[config.mk]
export PLATFORM = ihp-sg13g2
export DESIGN_NAME = pooling_sequencer
export DESIGN_NICKNAME = d
export VERILOG_FILES = /design/src/rtl/pooling_sequencer.sv
export SDC_FILE = /design/constraint.sdc
export NUM_CORES = 1
export LEC_CHECK = 0
export BUFFER_PORTS_ARGS = -buffer_cell sg13g2_buf_2
export CAP_MARGIN = 30
export CORE_UTILIZATION = 50
export CTS_CLUSTER_SIZE = 6
export DETAILED_ROUTE_END_ITERATION = 12
export PLACE_DENSITY_LB_ADDON = 0.25
export SETUP_SLACK_MARGIN = 0.3
export SLEW_MARGIN = 5
export SYNTH_ARGS = -nofsm -noshare
export SYNTH_HDL_FRONTEND = slang
export SYNTH_SLANG_ARGS = --single-unit
[constraint.sdc]
create_clock -name CLK -period 1.5 [get_ports CLK]
set_input_delay 0.225 -clock CLK [delete_from_list [all_inputs] [get_ports CLK]]
set_output_delay 0.225 -clock CLK [all_outputs]
set_load 0.005 [all_outputs]
[src/rtl/pooling_sequencer.sv]
// Sequencer for PoolingUnit: loads one lane vector, steps the tree-reduction control
// words through log2(window) stages, waits out the unit latency and hands the result on.
module pooling_sequencer #(
    parameter int depth = 4,
    parameter int W     = 4,
    parameter int CW    = 8,
    parameter int LAT   = 1
) (
    input  logic                    CLK,
    input  logic                    RSTN,
    input  logic                    start,
    input  logic [2:0]              cfg_k,
    input  logic [CW-1:0]           cfg_count,
    input  logic                    in_valid,
    output logic                    in_ready,
    output logic                    doPooling,
    output logic [(4<<depth)-1:0]   control,
    output logic                    out_valid,
    input  logic                    out_ready,
    output logic                    busy,
    output logic                    done
);

    localparam int D  = 1 << depth;
    localparam int LW = $clog2(LAT + 1) + 1;
    // The stage field of a control word is 3 bits, so at most 7 reduction stages exist.
    localparam bit PARAMS_OK = (W >= 1) && (depth >= 1) && (depth <= 7) && (CW >= 1);

    typedef enum logic [2:0] {
        S_IDLE   = 3'd0,
        S_LOAD   = 3'd1,
        S_REDUCE = 3'd2,
        S_WAIT   = 3'd3,
        S_OUT    = 3'd4,
        S_FIN    = 3'd5
    } state_t;

    localparam state_t S_AFTER_RED = (LAT == 0) ? S_OUT : S_WAIT;

    state_t          state_q, state_d;
    logic [2:0]      stage_q, stage_d;
    logic [LW-1:0]   lat_q, lat_d;
    logic [CW-1:0]   vec_q, vec_d;
    logic [2:0]      kq_q, kq_d;
    logic [CW-1:0]   nq_q, nq_d;

    logic            in_ready_q;
    logic            do_pool_q;
    logic [4*D-1:0]  control_q;
    logic            out_valid_q;
    logic            busy_q;
    logic            done_q;

    // Lanes whose index is a multiple of 2^(s+1) combine with their partner at stage s.
    function automatic logic [4*D-1:0] reduce_ctrl(input logic [2:0] s);
        logic [4*D-1:0] ctl;
        int             span_mask;
        ctl       = {(4*D){1'b0}};
        span_mask = (32'sd2 <<< s) - 32'sd1;
        for (int j = 0; j < D; j++) begin
            if ((j & span_mask) == 32'sd0) begin
                ctl[4*j +: 4] = {1'b1, s};
            end else begin
                ctl[4*j +: 4] = 4'b0000;
            end
        end
        return ctl;
    endfunction

    // Sequencer state and job counters.
    always_ff @(posedge CLK or negedge RSTN) begin
        if (!RSTN) begin
            state_q <= S_IDLE;
            stage_q <= 3'd0;
            lat_q   <= {LW{1'b0}};
            vec_q   <= {CW{1'b0}};
            kq_q    <= 3'd0;
            nq_q    <= {CW{1'b0}};
        end else begin
            state_q <= state_d;
            stage_q <= stage_d;
            lat_q   <= lat_d;
            vec_q   <= vec_d;
            kq_q    <= kq_d;
            nq_q    <= nq_d;
        end
    end

    // Next-state logic; handshakes use the registered ready/valid, which mirror LOAD/OUT.
    always_comb begin
        state_d = state_q;
        stage_d = stage_q;
        lat_d   = lat_q;
        vec_d   = vec_q;
        kq_d    = kq_q;
        nq_d    = nq_q;
        case (state_q)
            S_IDLE: begin
                if (start && PARAMS_OK) begin
                    kq_d    = (cfg_k > 3'(depth)) ? 3'(depth) : cfg_k;
                    nq_d    = cfg_count;
                    vec_d   = {CW{1'b0}};
                    state_d = (cfg_count == {CW{1'b0}}) ? S_FIN : S_LOAD;
                end else begin
                    state_d = S_IDLE;
                end
            end
            S_LOAD: begin
                if (in_valid && in_ready_q) begin
                    stage_d = 3'd0;
                    lat_d   = {LW{1'b0}};
                    state_d = (kq_q == 3'd0) ? S_AFTER_RED : S_REDUCE;
                end else begin
                    state_d = S_LOAD;
                end
            end
            S_REDUCE: begin
                if (stage_q == (kq_q - 3'd1)) begin
                    state_d = S_AFTER_RED;
                end else begin
                    stage_d = stage_q + 3'd1;
                end
            end
            S_WAIT: begin
                if ((lat_q + LW'(1)) == LW'(LAT)) begin
                    state_d = S_OUT;
                end else begin
                    lat_d = lat_q + LW'(1);
                end
            end
            S_OUT: begin
                if (out_ready && out_valid_q) begin
                    vec_d   = vec_q + CW'(1);
                    state_d = ((vec_q + CW'(1)) == nq_q) ? S_FIN : S_LOAD;
                end else begin
                    state_d = S_OUT;
                end
            end
            S_FIN: begin
                state_d = S_IDLE;
            end
            default: begin
                state_d = S_IDLE;
            end
        endcase
    end

    // Outputs are registered from the next state so each output is a clean flop.
    always_ff @(posedge CLK or negedge RSTN) begin
        if (!RSTN) begin
            in_ready_q  <= 1'b0;
            do_pool_q   <= 1'b0;
            control_q   <= {(4*D){1'b0}};
            out_valid_q <= 1'b0;
            busy_q      <= 1'b0;
            done_q      <= 1'b0;
        end else begin
            in_ready_q  <= (state_d == S_LOAD);
            do_pool_q   <= (state_d == S_REDUCE) || (state_d == S_WAIT);
            control_q   <= (state_d == S_REDUCE) ? reduce_ctrl(stage_d) : {(4*D){1'b0}};
            out_valid_q <= (state_d == S_OUT);
            busy_q      <= (state_d != S_IDLE);
            done_q      <= (state_d == S_FIN);
        end
    end

    assign in_ready  = in_ready_q;
    assign doPooling = do_pool_q;
    assign control   = control_q;
    assign out_valid = out_valid_q;
    assign busy      = busy_q;
    assign done      = done_q;

endmodule

[ihp-sg13g2_excerpts/config.mk]
# Excerpt of ihp-sg13g2/config.mk
# The design's config.mk overrides what is set with ?=.
export DONT_USE_CELLS += \
sg13g2_lgcp_1 \
sg13g2_sighold \
sg13g2_slgcp_1 \
sg13g2_dfrbp_2
export CORE_MARGIN ?= 17.5
export PLACE_DENSITY ?= 0.65
export MIN_ROUTING_LAYER    ?= Metal2
export MAX_ROUTING_LAYER    ?= Metal5
[ihp-sg13g2_excerpts/tech.lef]
# Excerpt of ihp-sg13g2/lef/sg13g2_tech.lef
LAYER Metal1
  TYPE ROUTING ;
  DIRECTION HORIZONTAL ;
  PITCH 0.42 ;
  WIDTH 0.16 ;
END Metal1
LAYER Metal2
  TYPE ROUTING ;
  DIRECTION VERTICAL ;
  PITCH 0.48 ;
  WIDTH 0.20 ;
END Metal2
LAYER Metal3
  TYPE ROUTING ;
  DIRECTION HORIZONTAL ;
  PITCH 0.42 ;
  WIDTH 0.20 ;
END Metal3
LAYER Metal4
  TYPE ROUTING ;
  DIRECTION VERTICAL ;
  PITCH 0.48 ;
  WIDTH 0.20 ;
END Metal4
LAYER Metal5
  TYPE ROUTING ;
  DIRECTION HORIZONTAL ;
  PITCH 0.42 ;
  WIDTH 0.20 ;
END Metal5
# Excerpt of ihp-sg13g2/lef/sg13g2_stdcell.lef
SITE CoreSite
  CLASS CORE ;
  SIZE 0.48 BY 3.78 ;
END CoreSite
[ihp-sg13g2_excerpts/setRC.tcl]
# Excerpt of ihp-sg13g2/setRC.tcl
# kohm/um and pF/um, for estimates until the routed wires are extracted.
set_layer_rc -layer Metal2 -resistance 2.53519E-03 -capacitance 1.69121E-04
set_layer_rc -layer Metal3 -resistance 1.54329E-03 -capacitance 1.82832E-04
set_layer_rc -layer Metal4 -resistance 6.31424E-04 -capacitance 1.66454E-04
set_layer_rc -layer Metal5 -resistance 6.84051E-04 -capacitance 8.57431E-05
set_wire_rc -signal -resistance 2.07259E-03 -capacitance 1.73072E-04
set_wire_rc -clock -resistance 2.48603E-03 -capacitance 1.44812E-04
[ihp-sg13g2_excerpts/cells.lib]
/* Parts of the Liberty data used for synthesis and timing (excerpt, values as in the source). It
   holds, for a selection of cell families, the type with the most total area after synthesis of the
   first run. It also covers part of the worst setup path after synthesis of the first run. Some of
   that path's arcs have their delay table, with only the index points near the path's slews and
   loads. Of an arc's conditions, only those that set its delay on the path are kept. Other cells,
   attributes and tables are omitted. */
/* ihp-sg13g2/lib/sg13g2_stdcell_typ_1p20V_25C.lib */
library (sg13g2_stdcell_typ_1p20V_25C) {
  delay_model : table_lookup;
  capacitive_load_unit (1,pf);
  leakage_power_unit : "1pW";
  time_unit : "1ns";
  voltage_unit : "1V";
  input_threshold_pct_fall : 50;
  input_threshold_pct_rise : 50;
  nom_temperature : 25;
  nom_voltage : 1.2;
  output_threshold_pct_fall : 50;
  output_threshold_pct_rise : 50;
  slew_lower_threshold_pct_fall : 20;
  slew_lower_threshold_pct_rise : 20;
  slew_upper_threshold_pct_fall : 80;
  slew_upper_threshold_pct_rise : 80;
  operating_conditions (sg13g2_stdcell_typ_1p20V_25C) {
    process : 1;
    temperature : 25;
    voltage : 1.2;
  }
  lu_table_template (TIMING_DELAY_7x7ds1) {
    variable_1 : input_net_transition;
    variable_2 : total_output_net_capacitance;
  }
  cell (sg13g2_a21o_2) {
    area : 14.5152;
    pin (X) {
      direction : "output";
      function : "((A1*A2)+B1)";
      max_capacitance : 0.6;
      timing () {
        related_pin : "A2";
        timing_sense : positive_unate;
        timing_type : combinational;
        when : "!B1";
        cell_fall (TIMING_DELAY_7x7ds1) {
          index_1 ("0.0186, 0.0966, 0.174");
          index_2 ("0.001, 0.0468");
          values ( \
            "0.125686, 0.20309", \
            "0.157745, 0.235208", \
            "0.181923, 0.260682" \
          );
        }
      }
    }
    pin (A1) {
      direction : "input";
      capacitance : 0.00289873;
    }
    pin (A2) {
      direction : "input";
      capacitance : 0.00289238;
    }
    pin (B1) {
      direction : "input";
      capacitance : 0.00274853;
    }
  }
  cell (sg13g2_and3_1) {
    area : 12.7008;
    pin (X) {
      direction : "output";
      function : "(A*B*C)";
      max_capacitance : 0.3;
      timing () {
        related_pin : "B";
        timing_sense : positive_unate;
        timing_type : combinational;
        cell_rise (TIMING_DELAY_7x7ds1) {
          index_1 ("0.0186, 0.0966, 0.174");
          index_2 ("0.001, 0.0234");
          values ( \
            "0.0991048, 0.174572", \
            "0.129781, 0.205969", \
            "0.152556, 0.230409" \
          );
        }
      }
    }
    pin (A) {
      direction : "input";
      capacitance : 0.00253572;
    }
    pin (B) {
      direction : "input";
      capacitance : 0.00251441;
    }
    pin (C) {
      direction : "input";
      capacitance : 0.00252248;
    }
  }
  cell (sg13g2_buf_1) {
    area : 7.2576;
    cell_leakage_power : 110.317;
    pin (X) {
      direction : "output";
      function : "A";
      max_capacitance : 0.3;
    }
    pin (A) {
      direction : "input";
      capacitance : 0.00226339;
    }
  }
  cell (sg13g2_buf_8) {
    area : 23.5872;
    pin (X) {
      direction : "output";
      function : "A";
      max_capacitance : 2.4;
      timing () {
        related_pin : "A";
        timing_sense : positive_unate;
        timing_type : combinational;
        cell_rise (TIMING_DELAY_7x7ds1) {
          index_1 ("0.0186, 0.0966, 0.174");
          index_2 ("0.001, 0.1872, 0.312");
          values ( \
            "0.0558704, 0.128711, 0.172578", \
            "0.0936785, 0.167695, 0.211413", \
            "0.118276, 0.194256, 0.23788" \
          );
        }
      }
    }
    pin (A) {
      direction : "input";
      capacitance : 0.00856578;
    }
  }
  cell (sg13g2_dfrbpq_1) {
    area : 48.9888;
    cell_leakage_power : 510.516;
    pin (Q) {
      direction : "output";
      function : "IQ";
      max_capacitance : 0.3;
      timing () {
        related_pin : "CLK";
        timing_sense : non_unate;
        timing_type : rising_edge;
        cell_rise (TIMING_DELAY_7x7ds1) {
          index_1 ("0.0186, 0.0966");
          index_2 ("0.001, 0.0234");
          values ( \
            "0.156312, 0.221556", \
            "0.193883, 0.259702" \
          );
        }
      }
    }
    pin (CLK) {
      direction : "input";
      capacitance : 0.00276968;
    }
    pin (D) {
      direction : "input";
      capacitance : 0.00141962;
    }
    pin (RESET_B) {
      direction : "input";
      capacitance : 0.00508666;
    }
    ff (IQ,IQN) {
      clear : "RESET_B'";
      clocked_on : "CLK";
      next_state : "D";
    }
  }
  cell (sg13g2_mux2_1) {
    area : 18.144;
    cell_leakage_power : 246.339;
    pin (X) {
      direction : "output";
      function : "(!S*A0)+(S*A1)";
      max_capacitance : 0.3;
    }
    pin (A0) {
      direction : "input";
      capacitance : 0.00278055;
    }
    pin (A1) {
      direction : "input";
      capacitance : 0.00288461;
    }
    pin (S) {
      direction : "input";
      capacitance : 0.00505031;
    }
  }
  cell (sg13g2_nand3_1) {
    area : 9.072;
    pin (Y) {
      direction : "output";
      function : "!(A*B*C)";
      max_capacitance : 0.3;
      timing () {
        related_pin : "C";
        timing_sense : negative_unate;
        timing_type : combinational;
        cell_fall (TIMING_DELAY_7x7ds1) {
          index_1 ("0.0186, 0.0966, 0.174");
          index_2 ("0.001, 0.0234, 0.039");
          values ( \
            "0.0571511, 0.192513, 0.285443", \
            "0.0828929, 0.223763, 0.317191", \
            "0.099889, 0.250183, 0.344842" \
          );
        }
      }
    }
    pin (A) {
      direction : "input";
      capacitance : 0.00287977;
    }
    pin (B) {
      direction : "input";
      capacitance : 0.00300949;
    }
    pin (C) {
      direction : "input";
      capacitance : 0.00297917;
    }
  }
  cell (sg13g2_or3_2) {
    area : 14.5152;
    pin (X) {
      direction : "output";
      function : "(A+B+C)";
      max_capacitance : 0.6;
      timing () {
        related_pin : "C";
        timing_sense : positive_unate;
        timing_type : combinational;
        cell_fall (TIMING_DELAY_7x7ds1) {
          index_1 ("0.0186, 0.0966");
          index_2 ("0.001, 0.0468");
          values ( \
            "0.14715, 0.238257", \
            "0.176926, 0.267841" \
          );
        }
      }
    }
    pin (A) {
      direction : "input";
      capacitance : 0.00258569;
    }
    pin (B) {
      direction : "input";
      capacitance : 0.00252154;
    }
    pin (C) {
      direction : "input";
      capacitance : 0.00239671;
    }
  }
}
# [Cells and area after synthesis of the first run, for the excerpt's cell types]
[synth_cell_usage] cell_type="dfrbpq_1" n=40 area_um2=1959.6
[synth_cell_usage] cell_type="buf_1" n=58 area_um2=420.9
[synth_cell_usage] cell_type="mux2_1" n=14 area_um2=254.0
[synth_cell_usage] cell_type="nand3_1" n=13 area_um2=117.9
[synth_cell_usage] cell_type="and3_1" n=2 area_um2=25.4
[synth_cell_usage] cell_type="buf_8" n=1 area_um2=23.6
[synth_cell_usage] cell_type="a21o_2" n=1 area_um2=14.5
[synth_cell_usage] cell_type="or3_2" n=1 area_um2=14.5
[synth_cell_usage] cell_type="other types (22)" n=136 area_um2=1280.9
[synth_cell_usage] cell_type="all cells" n=266 area_um2=4111.4

# [Cell delays on the worst setup path before layout of the first run]
# Ideal clock, no wire load.
[synth_launch] kind="register to register" launch_clock_arrival_ns=0.0000
[synth_arcs] cell_type="dfrbpq_1" pins="CLK->Q" edges="rise->rise" input_transition_ns=0.0000 load_cap_pF=0.0228 arc_delay_ns=0.2107 out_arrival_ns=0.2107
[synth_arcs] cell_type="and3_1" pins="B->X" edges="rise->rise" input_transition_ns=0.1008 load_cap_pF=0.0087 arc_delay_ns=0.1573 out_arrival_ns=0.3680
[synth_arcs] cell_type="buf_8" pins="A->X" edges="rise->rise" input_transition_ns=0.0547 load_cap_pF=0.0236 arc_delay_ns=0.0823 out_arrival_ns=0.4503
[synth_arcs] cell_type="nand3_1" pins="C->Y" edges="rise->fall" input_transition_ns=0.0269 load_cap_pF=0.0103 arc_delay_ns=0.1161 out_arrival_ns=0.5664
[synth_arcs] cell_type="mux2_1" pins="S->X" edges="fall->rise" input_transition_ns=0.1188 load_cap_pF=0.0030 arc_delay_ns=0.1612 out_arrival_ns=0.7276
[synth_arcs] cell_type="a221oi_1" pins="A2->Y" edges="rise->fall" input_transition_ns=0.0328 load_cap_pF=0.0029 arc_delay_ns=0.0696 out_arrival_ns=0.7972
[synth_arcs] cell_type="a21o_2" pins="A2->X" edges="fall->fall" input_transition_ns=0.0675 load_cap_pF=0.0090 arc_delay_ns=0.1594 out_arrival_ns=0.9566
[synth_arcs] cell_type="or3_2" pins="C->X" edges="fall->fall" input_transition_ns=0.0398 load_cap_pF=0.0014 arc_delay_ns=0.1561 out_arrival_ns=1.1127
[synth_capture] arrival_ns=1.1127 required_ns=1.3756 setup_slack_ns=0.2629

==> key figures, run 1 <==
Floorplan
  • Initial Utilization: 52.41%
  • Die H: 125.7 um
  • Placeable Area: around 8000 um^2
  • Die area: 15800 um^2
  • Chip width: roughly 130 um
  • I/O Pins: 85
  • Well Taps: 0
  • Row count: 23

Synth
  • Distinct cells, synth: 30
  • Mapped cell area: 4111 um^2
  • Avg Cell Area, Syn: ~15 um^2
  • Synth Register Bits: 40
  • Register area share after synthesis: between 40 and 50%
  • Mapped Cells: 266
  • YS warnings: 1

Final layout
  • Share of cells above drive strength 1: 23.17%
  • Antenna diodes: 0
  • Most frequent cells in the layout: 49 x tielo, 39 x buf_2, 37 x buf_1
  • Layout Cells excl Fill: 341
  • Commonest non-fill, non-tap cell in the layout: tielo
  • Final instance area: between 4000 and 5000 um^2
  • Layout net count: 353
  • Synthesis-to-finish area growth: 19.15%

GRT
  • Metal3 GRT Util: between 10% and 20%
  • Pin count of the biggest net entering global routing: 9
  • First-pass GRT wire length: about 12000 um
  • GRT Max-Usage Layer: Metal2
  • GRT Residual Overflow: 0
  • Metal4 GRT Util: less than 1%
  • Metal2 Use GR: roughly 18%
  • Number of global-route vias before repair: 1947
  • Initial antenna violation count: 0
  • Gr usage total: 7.059%

Timing
  • Max-slew violations: 0
  • Slew @ Worst Pin: 225.8 ps
  • Final worst-path cycle share: 80.45%
  • Skew final: 5.074 ps
  • Fmax: 828.7 MHz
  • Final setup margin: around 300 ps
  • Endpoints failing setup: 0
  • Max-fanout violation count: 0
  • Final Hold Vio Count: 0
  • Setup TNS: 0 ps
  • Relative slew slack: 90.99%
  • Unrepaired setup endpoints after global routing: true
  • Clock period minus final worst setup slack: 1207 ps

Critical path
  • Worst EP required: 1600 ps
  • CP endpoint kind: flop
  • Critical setup path kind: flop to flop
  • Worst Path Arrival: 1310 ps
  • CP Max Fanout: 3
  • CP startpoint kind: flop

Placement
  • Placed cells: 302
  • Global placement routability congestion: between 0.5 and 0.6
  • Port bufs: 35
  • Pre-CTS worst setup slack: 152.2 ps
  • Detail Placement HPWL: 6111 um
  • Placed Area: 4436 um^2

Pwr
  • Leakage power: 203.9 nW
  • PwrDens: slightly below 800 nW/um^2
  • Pwr Total: about 3.8 mW
  • VDD IR max: 6.218 mV

Run status
  • Status: finished clean

CTS
  • Clock Tree Buf Depth: 2
  • H-tree depth: 3
  • CTS root buf: buf_4
  • Clock slew at reported path FFs: 40 ps
  • Clock sinks: 40
  • Num CTS Buffers: 9
  • TritonCTS clock tree: done
  • Clk Latency, worst-skew pair: 230 ps

Hold path
  • Worst min-delay path class: input pin to flop

Routing
  • Post-DR wirelength/cell: about 24 um
  • DR pass1 iterations: 4
  • Final ANT Viol Nets: 0
  • Vias: 1858
  • Drt drc: 0
  • WL final: 8118 um
  • Drt via density: 5.449
  • Initial DRC count: 153

Job
  • Max Cap Viol: 0
## path summary, 6_finish.rpt
path,startpoint,end,slack [ps],cells after the start
max,kq_q[2]$_DFFE_PN0P_,control[27]$_DFF_PN0_,290,6
min,cfg_k[0],kq_q[0]$_DFFE_PN0P_,170,3
max reg2reg,kq_q[2]$_DFFE_PN0P_,control[27]$_DFF_PN0_,290,6
min reg2reg,vec_q[7]$_DFFE_PN0P_,vec_q[7]$_DFFE_PN0P_,300,1
max in group asynchronous,RSTN,control[19]$_DFF_PN0_,830,3
min in group asynchronous,RSTN,vec_q[7]$_DFFE_PN0P_,240,1
## synthesized netlist by cell type
cell type   n  area share (%)
buf_1      58              10
dfrbpq_1   40              48
o21ai_1    19             4.2
nand2b_1   15             3.3
mux2_1     14             6.2
nand2_1    14             2.5
nand3_1    13             2.9
inv_1      11             1.5
nor2_1     11             1.9
nor3_1     11             2.4
a21oi_1    10             2.2
nand3b_1    6             1.9
nor4_1      6             1.6
or2_1       5             1.1
xnor2_1     5             1.8
a21o_1      3            0.93
and4_1      3             1.1
nor2b_1     3            0.66
xor2_1      3             1.1
a221oi_1    2            0.71
a22oi_1     2            0.53
and3_1      2            0.62
nand4_1     2            0.53
or3_1       2            0.62
a21o_2      1            0.35
a21oi_2     1            0.35
and2_1      1            0.22
buf_8       1            0.57
or3_2       1            0.35
tielo       1            0.18
## metrics by stage
stage	hold WS (ps)	utilization (%)
global placement	298.7	56.54
floorplan	280.6	-
global route	151.2	62.44
finish	171.8	62.44
detailed placement	303.3	56.54
CTS	159.4	60.62
## logic make-up after synthesis
group	Yosys count	share of synthesized area (%)
AO/OA/AOI/OAI	38	9.266
multiplexers	14	6.178
AND/OR/NAND/NOR	95	21.62
flip-flops	40	47.66
other	1	0.1765
XOR/XNOR	8	2.824
buffers and inverters	70	12.27
## state kept, by name, indices dropped and copies added, names as in the netlist
name       count
in_ready       1
state_q        2
kq_q           3
stage_q        3
lat_q          2
busy           1
control        9
nq_q           8
out_valid      1
doPooling      1
done           1
vec_q          8
## per-layer routing
metal	share of wire (%)	wire, um	up-vias
Metal1	-	-	987
Metal2	51	4124	835
Metal3	47	3782	36
Metal4	2.6	212	0
Metal5	0	0	-
## worst max-delay path, stage by stage, from the launching register on
cell	delay [ps]
dfrbpq_2	200
xor2_1	140
mux2_1	200
o21ai_1	140
mux2_1	210
a21oi_2	90
nor2b_1	110
## layout make-up
type	count	area [um^2]
Inverter	11	61.69
Fill cell	424	2947
Tie cell	49	355.6
Timing Repair Buffer	71	593.3
Clock buffer	15	174.2
Multi-Input combinational cell	155	1738
Sequential cell	40	1976
## report_power, final
group	switching [mW]	internal [mW]
combinational	0.589	0.590
clock	0.241	0.265
sequential	0.189	1.90
total	1.02	2.76
## timing repair
action,4_1_cts,5_1_grt
hold buffers,0,0
setup endpoints to repair,12,18
resized for setup,6,17
pin swaps,6,14
setup buffers,14,10
No activity file was read; power rests on OpenSTA's default activity.
==> run 2, diff against run 1 <==
- CORE_UTILIZATION: 50 -> 45
- clock period: 1.5 -> 1 ns (I/O delays scaled with it)
==> run 2 against run 1 <==
Against the previous run:
- the flow now finishes with violations (setup timing)
- register-to-register slack worse by 570 ps
- utilization is 4.4 points higher
- wire length is 9.2% higher
- clock skew rose by 5.7 ps
- cell area increased by 18%
- combinational power grew 120%
- critical endpoint is now busy$_DFF_PN0_
- largest cell class unchanged
==> key figures, run 2 (synthesis gave the netlist of run 1 again) <==
Timing
  • Slew @ Worst Pin: 208.3 ps (was 225.8 ps)
  • Clock period minus final worst setup slack: 1279 ps (was 1207 ps)
  • Skew final: 10.73 ps (was 5.074 ps)
  • Max-fanout violation count: 0 (unchanged)
  • Relative slew slack: 91.69% (was 90.99%)
  • Unrepaired setup endpoints after global routing: true (unchanged)
  • Final Hold Vio Count: 0 (unchanged)
  • Final setup margin: -279.2 ps (was 293.2 ps)
  • Endpoints failing setup: 22 (was 0)
  • Max-slew violations: 0 (unchanged)
  • Fmax: 781.8 MHz (was 828.7 MHz)
  • Final worst-path cycle share: 127.9% (was 80.45%)
  • Setup TNS: -2957 ps (was 0 ps)
  • Hold slack: 106.3 ps (was 171.8 ps)

Routing
  • DR pass1 iterations: 4 (unchanged)
  • Vias: 2125 (was 1858)
  • Metal2 WL: 4547 um (was 4124 um)
  • Post-DR wirelength/cell: 21.73 um (was 23.81 um)
  • WL final: 8865 um (was 8118 um)
  • Initial DRC count: 240 (was 153)
  • Metal3 WL: 4001 um (was 3782 um)
  • Metal4 Wirelength: 317 um (was 212 um)
  • Drt drc: 0 (unchanged)
  • Drt via density: 5.208 (was 5.449)
  • Final ANT Viol Nets: 0 (unchanged)

Final layout
  • Share of cells above drive strength 1: 32.11% (was 23.17%)
  • Layout net count: 421 (was 353)
  • Fillers: 432 (was 424)
  • Antenna diodes: 0 (unchanged)
  • Commonest non-fill, non-tap cell in the layout: buf_1 (was tielo)
  • Area of the multi-input gates: 1811 um^2 (was 1738 um^2)
  • Most frequent cells in the layout: 73 x buf_1, 56 x buf_2, 49 x tielo (was 49 x tielo, 39 x buf_2, 37 x buf_1)
  • Synthesis-to-finish area growth: 40.11% (was 19.15%)
  • Largest register FFs: 9 (unchanged)
  • Seq. cell area: 1985 um^2 (was 1976 um^2)

Critical path
  • Reg-to-reg slack, setup: -280 ps (was 290 ps)
  • Critical setup path kind: flop to flop (unchanged)
  • CP peak stage delay: 190 ps (was 210 ps)
  • CP endpoint kind: flop (unchanged)
  • CP startpoint kind: flop (unchanged)
  • CP Max Fanout: 4 (was 3)
  • Worst Path Arrival: 1380 ps (was 1310 ps)
  • Delay-heaviest family, CP: simple AND/OR/NAND/NOR gates (was multiplexers)
  • R2R Path End: busy$_DFF_PN0_ (was control[27]$_DFF_PN0_)
  • Cell Chain, Critical Path: and3_2 -> buf_2 -> nand4_1 -> nand3b_1 -> a22oi_1 -> a21o_2 -> buf_1 -> or3_2 (was xor2_1 -> mux2_1 -> o21ai_1 -> mux2_1 -> a21oi_2 -> nor2b_1)
  • Highest-delay cell along the critical path: dfrbpq_2 (was mux2_1)
  • Worst EP required: 1100 ps (was 1600 ps)
  • Reg2Reg Depth: 8 (was 6)
  • Worst r2r src: vec_q[0]$_DFFE_PN0P_ (was kq_q[2]$_DFFE_PN0P_)
  • Buf+Inv Stages, Crit Path: 2 (was 0)

GRT
  • Number of global-route vias before repair: 2160 (was 1947)
  • GRT Residual Overflow: 0 (unchanged)
  • Initial antenna violation count: 0 (unchanged)
  • Gr usage total: 6.955% (was 7.059%)
  • First-pass GRT wire length: 13350 um (was 12230 um)
  • Pin count of the biggest net entering global routing: 9 (unchanged)

Floorplan
  • Chip width: 130.6 um (was 125.7 um)
  • I/O Pins: 85 (unchanged)
  • Initial Utilization: 47.69% (was 52.41%)
  • Row count: 24 (was 23)
  • Placeable Area: 8622 um^2 (was 7845 um^2)
  • Die H: 130.6 um (was 125.7 um)
  • Well Taps: 0 (unchanged)
  • Die area: 17050 um^2 (was 15800 um^2)

Pwr
  • VDD IR max: 13.36 mV (was 6.218 mV)
  • Sw Ratio: 26.57% (was 26.97%)
  • Seq pwr share: 48.2% (was 55.4%)
  • Net Switching: 1.706 mW (was 1.019 mW)
  • Pwr Total: 6.422 mW (was 3.778 mW)
  • Clock share of power: 11.6% (was 13.4%)
  • PwrDens: 1115 nW/um^2 (was 771.3 nW/um^2)
  • Leakage power: 214.0 nW (was 203.9 nW)
  • Comb pwr share: 40.2% (was 31.2%)
  • Int Power: 4.715 mW (was 2.759 mW)

Placement
  • Detail Placement HPWL: 6596 um (was 6111 um)
  • Port bufs: 35 (unchanged)
  • Global placement routability congestion: 0.5403 (was 0.5439)

CTS
  • Clock Tree Buf Depth: 2 (unchanged)
  • Clock slew at reported path FFs: 50 ps (was 40 ps)
  • Clk Latency, worst-skew pair: 230 ps (about the same)
  • TritonCTS clock tree: done (unchanged)
  • Clock sinks: 40 (unchanged)
  • Num CTS Buffers: 9 (unchanged)
  • CTS root buf: buf_4 (unchanged)
  • H-tree depth: 3 (unchanged)

Run status
  • Failing checks: setup timing
  • Status: complete, but fails checks (was finished clean)

Hold path
  • Hold Path Stages: 3 (unchanged)
  • Hold path startpoint: cfg_k[0] (unchanged)
  • Worst min-delay path class: input pin to flop (unchanged)
  • Hold Path Sink: kq_q[0]$_DFFE_PN0P_ (unchanged)

Job
  • Max Cap Viol: 0 (unchanged)
==> run 2: cell types whose count changed in the layout (fill, tap and decap cells not counted), moves of 3 or more <==
cell | previous run | this run
a21oi_1 | 8 | 3
a21oi_2 | 3 | 8
buf_1 | 37 | 73
buf_2 | 39 | 56
buf_8 | 0 | 14
dfrbpq_1 | 31 | 26
dfrbpq_2 | 9 | 14
nand2_1 | 13 | 10
nand2_2 | 1 | 4
nor2_1 | 10 | 5
nor2_2 | 1 | 6
==> run 2: power by group through the flow <==
stage	Clock (mW)	Sequential, mW	Combinational (mW)
global placement	0	3.10	1.93
global route	0.825	3.14	2.81
CTS	0.762	3.09	2.24
floorplan	0	3.09	1.25
detailed placement	0	3.10	1.97
finish	0.748	3.10	2.58
==> run 2: worst max-delay path by stage <==
stage / slack [ps] / from / depth (start not counted) / to
after floorplan: -210 / stage_q[2]$_DFF_PN0_ / 6 / control[27]$_DFF_PN0_
after global placement: -190 / vec_q[0]$_DFFE_PN0P_ / 7 / done$_DFF_PN0_
after detailed placement: -250 / vec_q[0]$_DFFE_PN0P_ / 7 / done$_DFF_PN0_
after CTS: -230 / vec_q[0]$_DFFE_PN0P_ / 7 / done$_DFF_PN0_
after global routing: -340 / vec_q[0]$_DFFE_PN0P_ / 8 / busy$_DFF_PN0_
final: -280 / vec_q[0]$_DFFE_PN0P_ / 8 / busy$_DFF_PN0_
==> run 2: cell type report <==
class	count	area share [%]
Sequential cell	40	34.46
Multi-Input combinational cell	155	31.43
Timing Repair Buffer	139	23.91
Tie cell	49	6.173
Clock buffer	14	2.898
Inverter	11	1.134
==> run 2: what timing repair did <==
action | CTS | global route
hold buffers | 0 | 0
setup buffers | 10 | 12
hold endpoints to repair | 0 | 0
gates resized for setup | 38 | 30
pin swaps | 30 | 27
setup endpoints to repair | 42 | 49
==> run 2: through the flow <==
stage,cells,util (%),cell area (um^2),setup WS [ps]
floorplan,314,-,4560,-214.8
global placement,372,58.46,5040,-192.6
detailed placement,372,58.46,5040,-246.2
CTS,396,63.97,5516,-230.0
global route,408,66.81,5761,-340.1
finish,408,66.81,5761,-279.2
==> run 2: per-layer routing <==
| layer | track usage [%] | part of all wire, % | vias to the layer above |
|---|---|---|---|
| Metal5 | 0 | 0 | - |
| Metal3 | 11.25 | 45 | 62 |
| Metal1 | - | - | 1118 |
| Metal4 | 0.1096 | 3.6 | 0 |
| Metal2 | 17.21 | 51 | 945 |
==> run 2: worst register-to-register path, stage delays in order, from the launching register on <==
cell	delay (ps)
dfrbpq_2	190
and3_2	150
buf_2	90
nand4_1	140
nand3b_1	90
a22oi_1	60
a21o_2	170
buf_1	70
or3_2	180
==> run 3, diff against run 2 <==
- ABC_AREA: default -> 1
- CORE_UTILIZATION: 45 -> 44
- CTS_CLUSTER_DIAMETER: default -> 150
==> run 3 against run 2 <==
Against the previous run:
- die area is 1.8% lower
- global-route usage rose by 0.22 points
- fmax fell by 8.7%
- the run still ends with setup timing unresolved
- synthesized area shrank 4.6%
- largest power group unchanged
- setup slack got worse by 120 ps
- cell area is 0.44% higher
- synthesized cell count grew 6.0%
- register-to-register slack worse by 120 ps
- clock skew decreased by 0.94 ps
- clock power up 5.5%
==> key figures, run 3 <==
Run status
  • Status: complete, but fails checks (unchanged)
  • Failing checks: setup timing (unchanged)

Synth
  • Largest area contributor in the netlist: dfrbpq_1 (unchanged)
  • Register area share after synthesis: 49.95% (was 47.66%)
  • Share of the synthesized area in the top cell type: 49.95% (was 47.66%)
  • Avg Cell Area, Syn: 13.91 um^2 (was 15.46 um^2)
  • YS warnings: 1 (unchanged)
  • Distinct cells, synth: 27 (was 30)
  • Synth Register Bits: 40 (unchanged)
  • Ys flop type: dfrbpq_1 (unchanged)
  • Mapped cell area: 3923 um^2 (was 4111 um^2)
  • Top cells by count, synth: 56 x buf_1, 46 x nand2_1, 40 x dfrbpq_1, 38 x inv_1, 19 x o21ai_1 (was 58 x buf_1, 40 x dfrbpq_1, 19 x o21ai_1, 15 x nand2b_1)
  • Cell with the most instances after synthesis: buf_1 (unchanged)
  • Mapped Cells: 282 (was 266)
  • Synth area leaders: dfrbpq_1 50%, buf_1 10%, nand2_1 8.5%, inv_1 5.3%, o21ai_1 4.4% (was dfrbpq_1 48%, buf_1 10%, mux2_1 6.2%, o21ai_1 4.2%, nand2b_1 3.3%)

CTS
  • Num CTS Buffers: 9 (unchanged)
  • TritonCTS clock tree: done (unchanged)
  • Clock Tree Buf Depth: 2 (unchanged)
  • CTS root buf: buf_4 (unchanged)
  • Post-CTS Hold Buffers: 0 (unchanged)
  • Clock sinks: 40 (unchanged)
  • H-tree depth: 3 (unchanged)
  • Clk Latency, worst-skew pair: 230 ps (about the same)
  • Clock slew at reported path FFs: 40 ps (was 50 ps)

Final layout
  • Most frequent cells in the layout: 114 x buf_1, 55 x buf_2, 49 x tielo (was 73 x buf_1, 56 x buf_2, 49 x tielo)
  • Layout Cells excl Fill: 463 (was 408)
  • Seq. cell area: 1974 um^2 (was 1985 um^2)
  • Antenna diodes: 0 (unchanged)
  • Largest register FFs: 9 (unchanged)
  • Fillers: 401 (was 432)
  • Share of cells above drive strength 1: 30.45% (was 32.11%)
  • Synthesis-to-finish area growth: 47.50% (was 40.11%)
  • Commonest non-fill, non-tap cell in the layout: buf_1 (unchanged)
  • Layout net count: 474 (was 421)
  • Area of the multi-input gates: 1448 um^2 (was 1811 um^2)

Pwr
  • Sw Ratio: 28.09% (was 26.57%)
  • Int Power: 4.688 mW (was 4.715 mW)
  • Clock share of power: 12.1% (was 11.6%)
  • VDD IR max: 24.36 mV (was 13.36 mV)
  • Leakage power: 214.4 nW (was 214.0 nW)
  • Net Switching: 1.832 mW (was 1.706 mW)
  • Seq pwr share: 47.4% (was 48.2%)
  • PwrDens: 1127 nW/um^2 (was 1115 nW/um^2)
  • Comb pwr share: 40.5% (was 40.2%)

GRT
  • Pin count of the biggest net entering global routing: 9 (unchanged)
  • Gr usage total: 7.178% (was 6.955%)
  • Initial antenna violation count: 0 (unchanged)
  • GRT Residual Overflow: 0 (unchanged)
  • First-pass GRT wire length: 13200 um (was 13350 um)
  • Number of global-route vias before repair: 2186 (was 2160)

Timing
  • Unrepaired setup endpoints after global routing: true (unchanged)
  • Max-fanout violation count: 0 (unchanged)
  • Skew final: 9.792 ps (was 10.73 ps)
  • Final Hold Vio Count: 0 (unchanged)
  • Final worst-path cycle share: 140.1% (was 127.9%)
  • Slew @ Worst Pin: 278.7 ps (was 208.3 ps)
  • Clock period minus final worst setup slack: 1401 ps (was 1279 ps)
  • Relative slew slack: 88.89% (was 91.69%)
  • Max-slew violations: 0 (unchanged)
  • Final setup margin: -401.1 ps (was -279.2 ps)
  • Fmax: 713.7 MHz (was 781.8 MHz)
  • Endpoints failing setup: 27 (was 22)

Critical path
  • Cell Chain, Critical Path: buf_1 -> nand3_1 -> nor2_2 -> nand4_1 -> xnor2_1 -> xnor2_1 -> nand2_1 -> nand2_2 -> nand2_2 -> a21oi_1 (was and3_2 -> buf_2 -> nand4_1 -> nand3b_1 -> a22oi_1 -> a21o_2 -> buf_1 -> or3_2)
  • Delay-heaviest family, CP: simple AND/OR/NAND/NOR gates (unchanged)
  • Worst Path Arrival: 1500 ps (was 1380 ps)
  • CP endpoint kind: flop (unchanged)
  • CP peak stage delay: 200 ps (was 190 ps)
  • Buf+Inv Stages, Crit Path: 1 (was 2)
  • CP Max Fanout: 4 (unchanged)
  • Critical setup path kind: flop to flop (unchanged)
  • CP startpoint kind: flop (unchanged)
  • Worst EP required: 1100 ps (about the same)
  • Highest-delay cell along the critical path: dfrbpq_2 (unchanged)

Placement
  • Port bufs: 35 (unchanged)
  • Pre-CTS worst setup slack: -323.8 ps (was -246.2 ps)
  • Detail Placement HPWL: 5988 um (was 6596 um)
  • Placed cells: 385 (was 372)
  • Global placement routability congestion: 0.5636 (was 0.5403)

Routing
  • DR pass1 iterations: 4 (unchanged)
  • WL final: 9115 um (was 8865 um)
  • Final ANT Viol Nets: 0 (unchanged)
  • Post-DR wirelength/cell: 19.69 um (was 21.73 um)
  • Drt via density: 4.726 (was 5.208)
  • Drt drc: 0 (unchanged)
  • Vias: 2188 (was 2125)
  • Initial DRC count: 112 (was 240)

Floorplan
  • Placeable Area: 8535 um^2 (was 8622 um^2)
  • Chip width: 129.4 um (was 130.6 um)
  • Row count: 24 (unchanged)
  • Die H: 129.4 um (was 130.6 um)
  • Initial Utilization: 45.96% (was 47.69%)
  • I/O Pins: 85 (unchanged)
  • Die area: 16750 um^2 (was 17050 um^2)
  • Well Taps: 0 (unchanged)

Job
  • Max Cap Viol: 0 (unchanged)

Hold path
  • Worst min-delay path class: input pin to flop (unchanged)
-- run 3: power by group through the flow --
| stage | Clock (mW) | Combinational, mW | Sequential, mW |
|---|---|---|---|
| finish | 0.789 | 2.64 | 3.09 |
| global route | 0.858 | 2.91 | 3.13 |
| CTS | 0.792 | 2.24 | 3.09 |
| detailed placement | 0 | 1.75 | 3.11 |
| global placement | 0 | 1.72 | 3.10 |
| floorplan | 0 | 1.11 | 3.07 |
-- run 3: area by class of cell --
class                      count  share of cell area [%]
sequential                    40                   34.12
timing repair buffer         174                   26.78
multi-input combinational    143                   25.02
tie                           49                   6.146
inverter                      41                   4.798
clock buffer                  16                   3.136
-- run 3: final timing paths --
check	startpoint	end	slack, ps	cells past startpoint
max in group asynchronous	RSTN	nq_q[3]$_DFFE_PN0P_	530	2
worst min-delay path	cfg_k[0]	kq_q[0]$_DFFE_PN0P_	100	3
worst min register to register	nq_q[5]$_DFFE_PN0P_	nq_q[5]$_DFFE_PN0P_	300	2
worst max register to register	vec_q[1]$_DFFE_PN0P_	done$_DFF_PN0_	-400	10
worst max-delay path	vec_q[1]$_DFFE_PN0P_	done$_DFF_PN0_	-400	10
min in group asynchronous	RSTN	nq_q[4]$_DFFE_PN0P_	160	1
-- run 3: worst reg2reg max path, stage by stage, from the launching register on --
cell and delay, ps:
dfrbpq_2 200, buf_1 70, nand3_1 160, nor2_2 140
nand4_1 170, xnor2_1 150, xnor2_1 120, nand2_1 80
nand2_2 40, nand2_2 80, a21oi_1 70
-- run 3: routing by layer --
layer / vias to the layer above / wire, um / share of wire [%] / track usage (%)
Metal2: 956 / 4739 / 52 / 17.79
Metal5: - / 0 / 0 / 0
Metal3: 72 / 4035 / 44 / 11.58
Metal4: 0 / 340 / 3.7 / 0.05719
Metal1: 1160 / - / - / -
-- run 3: cell families (layout without fill, tap and decap cells) --
group	after synthesis	in the layout	share of synthesized area, %
buf+inv	98	231	17.07
mux	2	2	0.9251
other cells	1	49	0.1850
xor+xnor	8	8	2.960
flops	40	40	49.95
compound gates	28	28	6.613
simple gates	105	105	22.29
-- run 3: repair_timing --
action	in CTS	in global routing
resized for setup	39	44
setup endpoints to repair	42	47
pin swaps	27	18
setup buffers	46	16
-- run 3: stage by stage --
step / util, % / hold slack, ps / instance area (um^2) / TNS (ps) / power [mW]
after global routing: 67.79 / 80.48 / 5786 / -8519 / 6.900
after detailed placement: 56.17 / 283.3 / 4794 / -3169 / 4.861
after global placement: 56.17 / 283.9 / 4794 / -2893 / 4.818
final: 67.79 / 97.67 / 5786 / -5600 / 6.519
after CTS: 64.14 / 90.91 / 5474 / -4026 / 6.119
after floorplan: - / 247.0 / 4355 / -1580 / 4.178
